--- config.mk ---
export PLATFORM = asap7
export DESIGN_NAME = skl_32_sub_seq8
export DESIGN_NICKNAME = d
export VERILOG_FILES = /design/src/rtl/skl_pkg.sv /design/src/rtl/skl8.sv /design/src/rtl/skl_32_sub_seq8.sv
export SDC_FILE = /design/constraint.sdc
export NUM_CORES = 1
export LEC_CHECK = 0
export BUFFER_PORTS_ARGS = -buffer_cell BUFx2_ASAP7_75t_R
export CORE_MARGIN = 1.2
export CORE_UTILIZATION = 51
export CORNER = TC
export CTS_CLUSTER_DIAMETER = 15
export DETAILED_ROUTE_END_ITERATION = 12
export PLACE_DENSITY = 0.82
export SYNTH_ARGS = -nofsm -noshare
export SYNTH_HDL_FRONTEND = slang
export SYNTH_HIERARCHICAL = 1
export SYNTH_MINIMUM_KEEP_SIZE = 0
export SYNTH_SLANG_ARGS = --single-unit
--- constraint.sdc ---
# times in ps, capacitances in fF
create_clock -name clk -period 1090 [get_ports clk]
set_input_delay 218 -clock clk [delete_from_list [all_inputs] [get_ports clk]]
set_output_delay 218 -clock clk [all_outputs]
set_load 2 [all_outputs]
--- src/rtl/skl_pkg.sv ---
// Shared definitions for the sliced Sklansky arithmetic blocks.
package skl_pkg;

   localparam int SLICE_W = 8;

   typedef enum logic [1:0] {
      IDLE = 2'd0,
      RUN  = 2'd1,
      DONE = 2'd2
   } state_t;

   // Ceiling log2; returns 0 for v <= 1.
   function automatic int clog2(input int v);
      int r;
      r = 0;
      for (int i = 0; i < 32; i++) begin
         if ((1 << r) < v) r = r + 1;
      end
      return r;
   endfunction

endpackage

--- src/rtl/skl8.sv ---
// 8-bit Sklansky parallel-prefix adder: s = x1 + x2 + cin, cout = carry out.
module skl8
   import skl_pkg::*;
(
   input  logic [SLICE_W-1:0] x1,
   input  logic [SLICE_W-1:0] x2,
   input  logic               cin,
   output logic [SLICE_W-1:0] s,
   output logic               cout
);

   // One Sklansky level: bits whose lv-th index bit is set absorb the group
   // ending just below their aligned 2^lv block. Returns {g, p}.
   function automatic logic [2*SLICE_W-1:0] sk_level(input logic [SLICE_W-1:0] g,
                                                      input logic [SLICE_W-1:0] p,
                                                      input int lv);
      logic [SLICE_W-1:0] gn;
      logic [SLICE_W-1:0] pn;
      int j;
      gn = g;
      pn = p;
      for (int i = 0; i < SLICE_W; i++) begin
         if (((i >> lv) & 1) == 1) begin
            j = ((i >> lv) << lv) - 1;
            gn[i] = g[i] | (p[i] & g[j]);
            pn[i] = p[i] & p[j];
         end
      end
      return {gn, pn};
   endfunction

   logic [SLICE_W-1:0] g0, p0, g1, p1, g2, p2, g3, p3;
   logic [SLICE_W:0]   c;

   assign g0 = x1 & x2;
   assign p0 = x1 ^ x2;
   assign {g1, p1} = sk_level(g0, p0, 0);
   assign {g2, p2} = sk_level(g1, p1, 1);
   assign {g3, p3} = sk_level(g2, p2, 2);

   // Carry into each bit from the prefix group [0..i] and the slice carry-in.
   always_comb begin
      c    = '0;
      c[0] = cin;
      for (int i = 0; i < SLICE_W; i++) begin
         c[i+1] = g3[i] | (p3[i] & cin);
      end
   end

   assign s    = p0 ^ c[SLICE_W-1:0];
   assign cout = c[SLICE_W];

endmodule

--- src/rtl/skl_32_sub_seq8.sv ---
// Multi-cycle subtractor: d = x1 - x2 - bin, one 8-bit slice per clock
// through a single shared skl8, evaluated as x1 + ~x2 + ~bin.
module skl_32_sub_seq8
   import skl_pkg::*;
#(
   parameter int WIDTH = 32
) (
   input  logic             clk,
   input  logic             rst,
   input  logic             in_valid,
   output logic             in_ready,
   input  logic [WIDTH-1:0] x1,
   input  logic [WIDTH-1:0] x2,
   input  logic             bin,
   output logic             out_valid,
   input  logic             out_ready,
   output logic [WIDTH-1:0] d,
   output logic             bout
);

   localparam int NSLICE = WIDTH / SLICE_W;
   localparam int IDX_W  = (NSLICE > 1) ? clog2(NSLICE) : 1;
   localparam logic [IDX_W-1:0] LAST = IDX_W'(NSLICE - 1);

   state_t                            state;
   logic [IDX_W-1:0]                  idx;
   logic [NSLICE-1:0][SLICE_W-1:0]    x1_r;
   logic [NSLICE-1:0][SLICE_W-1:0]    x2_r;
   logic [NSLICE-1:0][SLICE_W-1:0]    dw;
   logic [NSLICE-1:0][SLICE_W-1:0]    dw_nxt;
   logic [NSLICE-1:0][SLICE_W-1:0]    d_r;
   logic                              carry;
   logic                              bout_r;
   logic [SLICE_W-1:0]                sum;
   logic                              cout;

   assign in_ready  = (state == IDLE);
   assign out_valid = (state == DONE);
   assign d         = d_r;
   assign bout      = bout_r;

   skl8 u_skl8 (
      .x1   (x1_r[idx]),
      .x2   (~x2_r[idx]),
      .cin  (carry),
      .s    (sum),
      .cout (cout)
   );

   // Working difference with the current slice merged in; the last slice
   // loads d straight from this so d sees the complete result.
   always_comb begin
      dw_nxt      = dw;
      dw_nxt[idx] = sum;
   end

   // Control FSM, operand capture, slice writeback and result registers.
   always_ff @(posedge clk or posedge rst) begin
      if (rst) begin
         state  <= IDLE;
         idx    <= '0;
         x1_r   <= '0;
         x2_r   <= '0;
         dw     <= '0;
         carry  <= 1'b0;
         d_r    <= '0;
         bout_r <= 1'b0;
      end else begin
         case (state)
            IDLE: begin
               if (in_valid) begin
                  x1_r  <= x1;
                  x2_r  <= x2;
                  carry <= ~bin;
                  dw    <= '0;
                  idx   <= '0;
                  state <= RUN;
               end
            end
            RUN: begin
               dw    <= dw_nxt;
               carry <= cout;
               if (idx == LAST) begin
                  d_r    <= dw_nxt;
                  bout_r <= ~cout;
                  idx    <= '0;
                  state  <= DONE;
               end else begin
                  idx <= idx + 1'b1;
               end
            end
            DONE: begin
               if (out_ready) state <= IDLE;
            end
            default: state <= IDLE;
         endcase
      end
   end

endmodule

; Word-level counts from Yosys, hierarchy flattened
; Cells that the tools add are included.
[totals]
regBits = 134
inputBits = 69
output_inout_bits = 35
elab_cells = 112
[classes]
add_sub_neg = 1
n_lt_le_gt_ge = 2
eq_ne = 6
n_mux = 18
bitwise_logic = 58
n_reduce_logical = 7
[ops]
columns = op, count
row1 = $pmux 32 s2, 1
row2 = $and 1x1->1, 32
row3 = $bmux 8 s2, 2
row4 = $bwmux 32, 1
row5 = $mux 32, 1
row6 = $mux 8, 3
row7 = $or 1x1->1, 20
row8 = $demux 8 s2, 1
row9 = $xor 8x8->8, 2
row10 = $mux 2, 5
row11 = $and 8x8->8, 1
row12 = $not 8->8, 1
row13 = $pmux 2 s3, 1
row14 = $reduce_and 2->1, 3
row15 = $eq 2x2->1 const B, 2
row16 = $ne 2x2->1 const B, 2
row17 = $pmux 2 s2, 1
row18 = $lt 2x3->1 const B, 1
row19 = $reduce_and 3->1, 1
row20 = $add 2x1->2 const B, 1
row21 = $eq 2x1->1 const B, 1
row22 = $ge 2x1->1 const B, 1
row23 = $logic_not 2->1, 1
row24 = $ne 2x1->1 const B, 1
row25 = other kinds (5), 6

; Longest topological paths before layout
; Gate-level depths: netlist (run 1).
[logic_depth]
word_depth = 14
mapped_depth = 14
depth_no_buf = 12

; Modules after synthesis
; Netlist (run 1), hierarchy kept.
[by_module_without_submodules]
columns = module, n_inst, cells_per_inst, area_each_um2, seq_area_each_um2
row1 = skl_32_sub_seq8, 1, 577, 87.013, 47.764
row2 = skl8, 1, 36, 4.403, 0.000

; Least setup slack after synthesis (run 1)
; OpenSTA, ideal clock, no wires.
[synth_path]
path_kind = reg-to-reg
startpoint = register idx[0]
endpoint = register carry
setup_time_ps = 19.0
arrival_ps = 388.9
required_ps = 1071.0
setup_slack_ps = 682.1
stages_incl_launch_ff = 13
path_buffers = 3
period_less_slack_ps = 407.9
cell_sequence = DFFASRHQNx1 -> BUFx4f -> BUFx4f -> BUFx3 -> OA211x2 -> AO21x1 -> XOR2x2 -> AND4x1 -> AO221x1 -> MAJx2 -> MAJx2 -> AO21x1 -> AO21x1
[synth_between]
elab_chain_len = 12
word_cells_on_any_way = 31
cone_classes = mux: 5 / bitwise: 26
[synth_rtl]
columns = item, line_no
row1 = from (decl), skl_32_sub_seq8.sv:26  ; logic [IDX_W-1:0] idx;
row2 = from (signal assigned), skl_32_sub_seq8.sv:89  ; idx <= idx + 1'b1;
row3 = $bmux 8 s2, skl_32_sub_seq8.sv:44  ; .x2 (~x2_r[idx]),
row4 = $mux 8 (not written as such), skl_32_sub_seq8.sv:44
row5 = $not 8->8, skl_32_sub_seq8.sv:44
row6 = $xor 8x8->8 / $and 8x8->8 (equally long branches), "skl8.sv:36, skl8.sv:35"
row7 = $and 1x1->1, skl8.sv:25  ; gn[i] = g[i] | (p[i] & g[j]);
row8 = $or 1x1->1, skl8.sv:25
row9 = $and 1x1->1, skl8.sv:25
row10 = $or 1x1->1, skl8.sv:25
row11 = $and 1x1->1, skl8.sv:25
row12 = $or 1x1->1, skl8.sv:25
row13 = $or 1x1->1 (*), skl8.sv:46  ; c[i+1] = g3[i] | (p3[i] & cin);
row14 = via cout, skl_32_sub_seq8.sv:35  ; logic cout;
row15 = $pmux 1 s2 (*), skl_32_sub_seq8.sv:69  ; case (state)
row16 = to (signal assigned), skl_32_sub_seq8.sv:74  ; carry <= ~bin;
row17 = to (signal assigned), skl_32_sub_seq8.sv:82  ; carry <= cout;
row18 = to (decl), skl_32_sub_seq8.sv:32  ; logic carry;
; The timed path passes the listed nets; every way through them passes the cells marked *. The select of a mux whose other input is x is not followed.
; A chain may end at the register's enable or synchronous reset.

; Final worst setup path (run 1)
[layout_path]
startpoint = register state[1]
endpoint = output out_valid
[layout_between]
elab_chain_len = 1
[layout_rtl]
columns = item, line_no
row1 = from (decl), skl_32_sub_seq8.sv:25  ; state_t state;
row2 = from (signal assigned), skl_32_sub_seq8.sv:60  ; state <= IDLE;
row3 = from (signal assigned), skl_32_sub_seq8.sv:77  ; state <= RUN;
row4 = from (signal assigned), skl_32_sub_seq8.sv:87  ; state <= DONE;
row5 = $eq 2x2->1, skl_32_sub_seq8.sv:38  ; assign out_valid = (state == DONE);
row6 = to (decl), skl_32_sub_seq8.sv:15  ; output logic out_valid,
; No other way between the ends.

==> results.sh, run 1 <==
export IMPL_num_vias=6131
export IMPL_crit_path_end_kind="output port"
export IMPL_finalNetCount=897
export IMPL_post_synth_and_or_nand_nor_area_fraction=0.133
export IMPL_finalWeightedCongestion=0.574
export IMPL_drive_above_1_share=0.360
export IMPL_crit_fanout=33
export IMPL_hold_path_class="flop to flop"
export IMPL_die_area_sq_um=249
export IMPL_cts_tree="built"
export IMPL_routed_wl_mm=1.72
export IMPL_synth_comb_area_leader="compound AO/OA/AOI/OAI gates"
export IMPL_cts_repair_resized=0
export IMPL_netlist_instances=613
export IMPL_drtAntennaViolNets=0
export IMPL_timing_critical_path_arrival_ps=463
export IMPL_groute_usage_overall=0.0863
export IMPL_die_width_um=15.8
export IMPL_finalWorstPathRequiredPeriod_ps=681
export IMPL_synth_async_reset_ratio=1.00
export IMPL_synth_top_area_share=0.522
export IMPL_place_ws_ps=500
export IMPL_unrepaired_setup_endpoints_after_global_routing="no"
export IMPL_relSlewSlack=0.225
export IMPL_sequential_element_share_of_the_synthesized_area=0.522
export IMPL_cp_start_kind="flop"
export IMPL_most_common_layout_cells="DFFASRHQNx1_ASAP7_75t_R, TIEHIx1_ASAP7_75t_R, BUFx2_ASAP7_75t_R, OA21x2_ASAP7_75t_R, INVx1_ASAP7_75t_R"
export IMPL_xor_xnor_cell_area_share_of_the_yosys_netlist=0.0212
export IMPL_fin_crit_sh=0.625
export IMPL_count_of_final_setup_violators=0
export IMPL_buffer_ports_inserted=103
export IMPL_htree_levels=4
export IMPL_worst_slack_ps=409
export IMPL_setup_reg_to_reg_worst_slack_ps=519
export IMPL_fin_cells=936
export IMPL_worst_slew_pin_transition_ps=248
export IMPL_synth_fa_ha_area_frac=0.0156
export IMPL_design_power_total_uw=901
export IMPL_ys_flop_type="DFFASRHQNx1_ASAP7_75t_R"
export IMPL_cts_sink_count=126
export IMPL_holdBufCountCts=0
export IMPL_floorplan_io_pins=104
export IMPL_starting_utilization_of_the_core_area=0.518
export IMPL_finalHoldViolCount=0
export IMPL_synth_largest_area_cell="DFFASRHQNx1_ASAP7_75t_R"
export IMPL_place_detailed_instances=904
export IMPL_clk_pin_slew_ps=15
export IMPL_cts_setup_buffers=0
export IMPL_syn_cell_area_sq_um=91.4
export IMPL_power_ir_vdd_worst_mv=2.45
export IMPL_areaGrowthSynthToFinish_pct=19.6
export IMPL_detailedPlacementHpwl_mm=1.25
export IMPL_vias_per_cell=6.55
export IMPL_compound_cell_area_share_of_the_yosys_netlist=0.222
export IMPL_cap_violations=0
export IMPL_die_height_um=15.8
export IMPL_timing_setup_tns_ps=0
export IMPL_drv_slew=0
export IMPL_worst_setup_path_type="flop to output port"
export IMPL_core_area_sq_um=176
export IMPL_fin_worst_hold_slack_ps=56.4
export IMPL_post_route_drc=0
export IMPL_cts_inserted_buffers=17
export IMPL_cts_buffer_depth=2
export IMPL_crit_required_ps=872
export IMPL_p_leak_uw=0.0704
export IMPL_drt_pre_antenna_iters=4
export IMPL_largest_net_degree_at_the_start_of_global_routing=72
export IMPL_grt_first_pass_wirelength_mm=2.76
export IMPL_synth_cell_types=34
export IMPL_synth_area_per_cell_sq_um=0.149
export IMPL_drt_wirelength_per_cell_um=1.84
export IMPL_run_status="complete, no violations"
export IMPL_synth_warning_count=33
export IMPL_yosys_register_bits=126
export IMPL_first_global_vias=5688
export IMPL_latest_clock_arrival_within_the_worst_skew_pair_ps=84
export IMPL_insertedDiodeCount=0
export IMPL_grt_overflow_total=0
export IMPL_drt_iter0_markers=203
export IMPL_cellPowerDensity_nw_per_um2=8240
export IMPL_synth_area_top_cells="DFFASRHQNx1_ASAP7_75t_R, OA21x2_ASAP7_75t_R, NAND2x1_ASAP7_75t_R, INVx1_ASAP7_75t_R, AO21x1_ASAP7_75t_R"
export IMPL_highest_clock_rate_mhz=1470
export IMPL_skew_ps=5.19
export IMPL_cts_root_buffer="BUFx4_ASAP7_75t_R"
export IMPL_row_count=49
per-stage QoR:
step | util | instance area [sq um]
4_1_cts | 0.620 | 109
5_1_grt | 0.620 | 109
2_1_floorplan | - | 96.9
6_report | 0.620 | 109
3_5_place_dp | 0.590 | 104
3_3_place_gp | 0.590 | 104
metal layers:
layer	up-vias	routed length, um	share of wire	global-route usage
M4	74	193	0.11	0.0317
M3	436	878	0.51	0.182
M5	0	63	0.037	0.0251
M7	-	0	0	0
M1	2308	-	-	-
M2	3313	583	0.34	0.183
M6	0	0	0	0
Yosys cell counts, types with 2 or more instances:
master,n
AO32x1_ASAP7_75t_R,25
AO21x1_ASAP7_75t_R,35
INVx1_ASAP7_75t_R,95
AND2x4_ASAP7_75t_R,2
OA211x2_ASAP7_75t_R,16
MAJx3_ASAP7_75t_R,2
FAx1_ASAP7_75t_R,3
BUFx4f_ASAP7_75t_R,2
OA21x2_ASAP7_75t_R,98
OAI21x1_ASAP7_75t_R,20
BUFx12f_ASAP7_75t_R,2
NAND2x1_ASAP7_75t_R,74
DFFASRHQNx1_ASAP7_75t_R,126
BUFx2_ASAP7_75t_R,20
AND3x2_ASAP7_75t_R,3
XNOR2x2_ASAP7_75t_R,5
MAJx2_ASAP7_75t_R,4
AND2x2_ASAP7_75t_R,15
AND3x1_ASAP7_75t_R,2
NOR2x1_ASAP7_75t_R,2
OR3x1_ASAP7_75t_R,25
OR2x2_ASAP7_75t_R,8
XOR2x2_ASAP7_75t_R,6
BUFx3_ASAP7_75t_R,13
state kept, by name, indices dropped and copies added (netlist names):
| name | count |
|---|---|
| x1_r | 32 |
| dw | 24 |
| bout | 1 |
| state | 2 |
| carry | 1 |
| x2_r | 32 |
| d | 32 |
| idx | 2 |
final timing paths:
check	start	end	cells after the start
min reg2reg	d[30]	d[30]	1
min	d[30]	d[30]	1
max	state[1]	out_valid	3
min in group asynchronous	rst	x2_r[20]	2
max reg2reg	idx[0]	d[28]	11
max in group asynchronous	rst	x2_r[8]	3
where the power goes:
group          switching [uW]  total (uW)  internal [uW]
sequential               48.9         286            237
clock                    59.9         143           82.8
combinational             233         472            239
total                     342         901            559
worst max-delay path, stage by stage (launching register included):
cell	delay, ps
DFFASRHQNx1_ASAP7_75t_R	158
INVx1_ASAP7_75t_R	138
AND2x2_ASAP7_75t_R	59
BUFx2_ASAP7_75t_R	24
cells by family after synthesis:
logic type	after synthesis
AND/OR/NAND/NOR	135
flip-flops	126
buffers and inverters	135
AO/OA/AOI/OAI	195
other	1
XOR/XNOR	12
adder cells (fa/ha/maj)	9
final cells by class:
| class | instances | area [sq um] |
|---|---|---|
| timing repair buffer | 106 | 7.77 |
| sequential | 126 | 47.8 |
| fill | 886 | 67.1 |
| multi-input combinational | 351 | 35.8 |
| tap | 98 | 2.86 |
| clock buffer | 22 | 4.17 |
| clock inverter | 10 | 1.15 |
| tie | 126 | 5.51 |
| inverter | 97 | 4.32 |
(Power assumes the default switching activity.)
==> inputs of run 2 (changes only) <==
--- a/config.mk
+++ b/config.mk
@@ -11,7 +11,7 @@
 export CORNER = TC
 export CTS_CLUSTER_DIAMETER = 15
 export DETAILED_ROUTE_END_ITERATION = 12
-export PLACE_DENSITY = 0.82
+export PLACE_DENSITY = 0.85
 export SYNTH_ARGS = -nofsm -noshare
 export SYNTH_HDL_FRONTEND = slang
 export SYNTH_HIERARCHICAL = 1
==> constraint.sdc (replaced) <==
# times in ps, capacitances in fF
create_clock -name clk -period 580 [get_ports clk]
set_input_delay 116 -clock clk [delete_from_list [all_inputs] [get_ports clk]]
set_output_delay 116 -clock clk [all_outputs]
set_load 2 [all_outputs]
==> results.sh, run 2 (same netlist as run 1, synthesis figures left out) <==
export IMPL_worstReg2RegStart="idx[0]"
export IMPL_skew_ps=6.68
export IMPL_row_count=49
export IMPL_cp_endpoint="d[26]"
export IMPL_cts_buffer_depth=2
export IMPL_routed_wl_mm=1.75
export IMPL_fin_worst_hold_slack_ps=52.9
export IMPL_setup_reg_to_reg_worst_slack_ps=88
export IMPL_crit_required_ps=655
export IMPL_cts_sink_count=126
export IMPL_areaGrowthSynthToFinish_pct=20.5
export IMPL_post_route_drc=0
export IMPL_hold_path_class="primary input to flop"
export IMPL_num_vias=6219
export IMPL_latest_clock_arrival_within_the_worst_skew_pair_ps=86
export IMPL_routed_wl_m3_um=867
export IMPL_drt_pre_antenna_iters=4
export IMPL_finalWorstPathRequiredPeriod_ps=492
export IMPL_finalHoldViolCount=0
export IMPL_startpoint="idx[0]"
export IMPL_drt_iter0_markers=282
export IMPL_largest_net_degree_at_the_start_of_global_routing=98
export IMPL_clk_pin_slew_ps=15
export IMPL_cts_tree="built"
export IMPL_multi_input_comb_area_sq_um=35.8
export IMPL_wl_m2_um=588
export IMPL_holdBufCountCts=0
export IMPL_cp_start_kind="flop"
export IMPL_power_ir_vdd_worst_mv=4.61
export IMPL_crit_path_end_kind="flop"
export IMPL_detailedPlacementHpwl_mm=1.26
export IMPL_m4_length_um=215
export IMPL_cts_repair_resized=0
export IMPL_die_area_sq_um=249
export IMPL_relSlewSlack=0.314
export IMPL_capture_point_of_the_worst_reg_to_reg_path="d[26]"
export IMPL_timing_setup_tns_ps=0
export IMPL_die_height_um=15.8
export IMPL_ff_latch_area_sq_um=47.8
export IMPL_htree_levels=4
export IMPL_timing_critical_path_arrival_ps=567
export IMPL_most_common_layout_cells="DFFASRHQNx1_ASAP7_75t_R, TIEHIx1_ASAP7_75t_R, BUFx2_ASAP7_75t_R, OA21x2_ASAP7_75t_R, INVx1_ASAP7_75t_R"
export IMPL_cts_setup_buffers=0
export IMPL_buffer_ports_inserted=103
export IMPL_cts_root_buffer="BUFx4_ASAP7_75t_R"
export IMPL_insertedDiodeCount=0
export IMPL_count_of_final_setup_violators=0
export IMPL_grt_overflow_total=0
export IMPL_finalNetCount=902
export IMPL_p_leak_uw=0.0722
export IMPL_drive_above_1_share=0.364
export IMPL_unrepaired_setup_endpoints_after_global_routing="no"
export IMPL_grt_first_pass_wirelength_mm=2.75
export IMPL_die_width_um=15.8
export IMPL_design_power_total_uw=1720
export IMPL_drt_wirelength_per_cell_um=1.86
export IMPL_drtAntennaViolNets=0
export IMPL_floorplan_io_pins=104
export IMPL_first_global_vias=5704
export IMPL_n_fill_cell=885
export IMPL_highest_clock_rate_mhz=2030
export IMPL_cap_violations=0
export IMPL_starting_utilization_of_the_core_area=0.518
export IMPL_core_area_sq_um=176
export IMPL_crit_fanout=19
export IMPL_cellPowerDensity_nw_per_um2=15600
export IMPL_finalWeightedCongestion=0.584
export IMPL_reg2reg_depth=9
export IMPL_worst_setup_path_type="flop to flop"
export IMPL_cts_inserted_buffers=17
export IMPL_run_status="complete, no violations"
export IMPL_fin_crit_sh=0.848
export IMPL_worst_slew_pin_transition_ps=219
export IMPL_drv_slew=0
export IMPL_vias_per_cell=6.61
export IMPL_groute_usage_overall=0.0871
[run 2: cell count changes in the layout (fill, tap and decap cells not counted)]
cell and delta:
BUFx6f_ASAP7_75t_R +4, BUFx10_ASAP7_75t_R +3, INVx6_ASAP7_75t_R -3, BUFx3_ASAP7_75t_R +1, BUFx8_ASAP7_75t_R +1, CKINVDCx5p33_ASAP7_75t_R -1, INVx3_ASAP7_75t_R -1, INVx5_ASAP7_75t_R +1
[run 2: final cells by class]
type,instances,share of cell area
sequential,126,0.434
multi-input combinational,351,0.325
timing repair buffer,111,0.0766
tie,126,0.0500
clock buffer,26,0.0450
inverter,97,0.0392
tap,98,0.0259
clock inverter,6,0.00463
[run 2: report_power, final]
| group | internal [uW] | switching (uW) | leakage (uW) |
|---|---|---|---|
| clock network | 178 | 106 | 0.00787 |
| registers | 445 | 78.7 | 0.0228 |
| logic | 456 | 451 | 0.0416 |
[run 2: how the worst min path moves through the flow]
stage,from,endpoint,slack (ps),depth (start not counted)
2_1_floorplan,d[29],d[29],55,1
3_3_place_gp,d[29],d[29],57,1
3_5_place_dp,d[30],d[30],57,1
4_1_cts,x1[20],x1_r[20],52,2
5_1_grt,x1[15],x1_r[15],47,2
6_report,x1[20],x1_r[20],53,2
[run 2: through the flow]
step | cell area (sq um) | setup WS, ps | std cells | util
after floorplan | 96.9 | 125 | 738 | -
after global placement | 105 | 111 | 909 | 0.593
after detailed placement | 105 | 99.8 | 909 | 0.593
after CTS | 110 | 94.6 | 941 | 0.624
after global routing | 110 | 71.7 | 941 | 0.624
final | 110 | 88.3 | 941 | 0.624
[run 2: worst max-delay path: stages, from the launching register on]
cell                     delay, ps
DFFASRHQNx1_ASAP7_75t_R        124
INVx3_ASAP7_75t_R               58
AO21x1_ASAP7_75t_R              37
OA21x2_ASAP7_75t_R              27
MAJx2_ASAP7_75t_R               30
MAJx2_ASAP7_75t_R               30
INVx1_ASAP7_75t_R               14
FAx1_ASAP7_75t_R                99
NAND2x1_ASAP7_75t_R             42
OAI21x1_ASAP7_75t_R             16
[run 2: routing by layer]
metal,track usage,vias to the layer above
M1,-,2318
M2,0.189,3365
M3,0.173,459
M4,0.0366,75
M5,0.0297,2
M6,0,0
M7,0,-
==> inputs of run 3 (changes only) <==
--- a/config.mk
+++ b/config.mk
@@ -5,13 +5,14 @@
 export SDC_FILE = /design/constraint.sdc
 export NUM_CORES = 1
 export LEC_CHECK = 0
+export ABC_AREA = 1
 export BUFFER_PORTS_ARGS = -buffer_cell BUFx2_ASAP7_75t_R
 export CORE_MARGIN = 1.2
 export CORE_UTILIZATION = 51
 export CORNER = TC
 export CTS_CLUSTER_DIAMETER = 15
 export DETAILED_ROUTE_END_ITERATION = 12
-export PLACE_DENSITY = 0.85
+export PLACE_DENSITY = 0.81
 export SYNTH_ARGS = -nofsm -noshare
 export SYNTH_HDL_FRONTEND = slang
 export SYNTH_HIERARCHICAL = 1
==> constraint.sdc (replaced) <==
# times in ps, capacitances in fF
create_clock -name clk -period 515 [get_ports clk]
set_input_delay 103 -clock clk [delete_from_list [all_inputs] [get_ports clk]]
set_output_delay 103 -clock clk [all_outputs]
set_load 2 [all_outputs]
==> results.sh, run 3 <==
export IMPL_fin_cells=1084
export IMPL_die_width_um=17.0
export IMPL_drt_wirelength_per_cell_um=1.92
export IMPL_cts_inserted_buffers=17
export IMPL_groute_usage_overall=0.0919
export IMPL_cts_setup_buffers=0
export IMPL_netlist_instances=742
export IMPL_relSlewSlack=0.323
export IMPL_routed_wl_m3_mm=1.10
export IMPL_drive_above_1_share=0.191
export IMPL_finalWeightedCongestion=0.558
export IMPL_worst_slew_pin_transition_ps=217
export IMPL_drt_iter0_markers=111
export IMPL_post_route_drc=0
export IMPL_cp_start_kind="flop"
export IMPL_num_vias=7053
export IMPL_die_area_sq_um=289
export IMPL_buffer_ports_inserted=103
export IMPL_highest_clock_rate_mhz=2050
export IMPL_detailedPlacementHpwl_mm=1.51
export IMPL_unrepaired_setup_endpoints_after_global_routing="no"
export IMPL_crit_fanout=25
export IMPL_die_height_um=17.0
export IMPL_top_layer_used="M5"
export IMPL_latest_clock_arrival_within_the_worst_skew_pair_ps=87
export IMPL_cts_sink_count=133
export IMPL_grt_overflow_total=0
export IMPL_synth_async_reset_ratio=1.00
export IMPL_cts_buffer_depth=2
export IMPL_sequential_element_share_of_the_synthesized_area=0.464
export IMPL_m4_length_um=201
export IMPL_skew_ps=9.40
export IMPL_yosys_register_bits=133
export IMPL_htree_levels=4
export IMPL_vias_per_cell=6.51
export IMPL_cap_violations=0
export IMPL_place_detailed_instances=1055
export IMPL_finalWorstPathRequiredPeriod_ps=488
export IMPL_drv_slew=0
export IMPL_setup_reg_to_reg_worst_slack_ps=27
export IMPL_synth_largest_area_cell="DFFASRHQNx1_ASAP7_75t_R"
export IMPL_finalHoldViolCount=0
export IMPL_timing_critical_path_arrival_ps=544
export IMPL_synth_warning_count=33
export IMPL_grt_first_pass_wirelength_mm=3.36
export IMPL_hold_path_class="primary input to flop"
export IMPL_first_global_vias=6735
export IMPL_ys_flop_type="DFFASRHQNx1_ASAP7_75t_R"
export IMPL_floorplan_io_pins=104
export IMPL_synth_top_area_share=0.464
export IMPL_run_status="complete, no violations"
export IMPL_yosys_top_cells_count="OAI21x1_ASAP7_75t_R, DFFASRHQNx1_ASAP7_75t_R, NAND2x1_ASAP7_75t_R, INVx1_ASAP7_75t_R, AOI21x1_ASAP7_75t_R"
export IMPL_synth_most_common_cell="OAI21x1_ASAP7_75t_R"
export IMPL_fin_crit_sh=0.948
export IMPL_timing_setup_tns_ps=0
export IMPL_core_area_sq_um=208
export IMPL_layout_cells_most_common="OAI21x1_ASAP7_75t_R"
export IMPL_most_common_layout_cells="OAI21x1_ASAP7_75t_R, DFFASRHQNx1_ASAP7_75t_R, TIEHIx1_ASAP7_75t_R, NAND2x1_ASAP7_75t_R, BUFx2_ASAP7_75t_R"
export IMPL_drtAntennaViolNets=0
export IMPL_cts_root_buffer="BUFx4_ASAP7_75t_R"
export IMPL_cts_tree="built"
export IMPL_areaGrowthSynthToFinish_pct=18.0
export IMPL_clk_pin_slew_ps=15
export IMPL_crit_path_end_kind="flop"
export IMPL_syn_cell_area_sq_um=109
export IMPL_count_of_final_setup_violators=0
export IMPL_worst_setup_path_type="flop to flop"
export IMPL_wl_m2_um=722
export IMPL_starting_utilization_of_the_core_area=0.522
export IMPL_drt_pre_antenna_iters=4
export IMPL_routed_wl_mm=2.08
export IMPL_synth_cell_types=28
export IMPL_crit_required_ps=571
export IMPL_synth_area_per_cell_sq_um=0.146
export IMPL_insertedDiodeCount=0
export IMPL_row_count=53
export IMPL_synth_area_top_cells="DFFASRHQNx1_ASAP7_75t_R, OAI21x1_ASAP7_75t_R, NAND2x1_ASAP7_75t_R, AOI21x1_ASAP7_75t_R, INVx1_ASAP7_75t_R"
export IMPL_largest_net_degree_at_the_start_of_global_routing=83
export IMPL_finalNetCount=1040
[run 3: layout make-up]
class	count	area, sq um
clock inverter	2	0.146
timing repair buffer	120	9.17
inverter	103	4.74
tap	106	3.09
fill	1089	79.7
multi-input combinational	460	49.9
clock buffer	27	4.87
tie	133	5.82
sequential	133	50.4
[run 3: stage by stage]
stage	instance area, sq um	setup slack (ps)	hold WS [ps]	util
after global placement	123	28.8	56.2	0.592
after global routing	128	14.1	33.0	0.616
after floorplan	114	39.1	54.9	-
after CTS	128	13.8	38.0	0.616
after detailed placement	123	20.8	56.8	0.592
final	128	26.9	37.1	0.616
[run 3: worst paths after layout]
check | startpoint | endpoint | cells past startpoint
worst max register to register | idx[0] | dw[5] | 12
max in group asynchronous | rst | dw[5] | 3
min in group asynchronous | rst | bout | 2
worst min-delay path | x1[2] | x1_r[2] | 3
worst max-delay path | idx[0] | dw[5] | 12
worst min register to register | x1_r[22] | x1_r[22] | 1
[run 3: critical path: stages (launching register included)]
cell and delay [ps]:
DFFASRHQNx1_ASAP7_75t_R 94, NOR2x2_ASAP7_75t_R 51, INVx4_ASAP7_75t_R 51, OAI22x1_ASAP7_75t_R 29, NOR2x1_ASAP7_75t_R 24, XOR2x2_ASAP7_75t_R 35, AOI21x1_ASAP7_75t_R 16, OAI21x1_ASAP7_75t_R 19
INVx1_ASAP7_75t_R 17, FAx1_ASAP7_75t_R 21, XOR2x2_ASAP7_75t_R 50, AOI21x1_ASAP7_75t_R 21, OAI21x1_ASAP7_75t_R 15
[run 3: what timing repair did]
action | 4_1_cts | 5_1_grt
setup endpoints to repair | 0 | 16
hold buffers | 0 | 0
gates resized for setup | 0 | 1
[run 3: kinds of logic (layout without fill, tap and decap cells)]
kind of cell / after synthesis / in the layout / share of synthesized area
XOR/XNOR: 11 / 11 / 0.0165
AO/OA/AOI/OAI: 267 / 267 / 0.290
other: 1 / 133 / 0.000403
buffers and inverters: 148 / 252 / 0.0763
adder cells (fa/ha/maj): 4 / 4 / 0.00685
AND/OR/NAND/NOR: 178 / 178 / 0.146
flip-flops: 133 / 133 / 0.464
[run 3: metal layers]
layer  vias to the layer above  track usage
M1                        2682            -
M2                        3899        0.207
M3                         400        0.192
M4                          72       0.0245
M5                           0       0.0253
M6                           0            0
M7                           -            0
Power of run 3 is not shown: default switching activity piles up to over one toggle a cycle in this logic, so the estimate is an artifact.
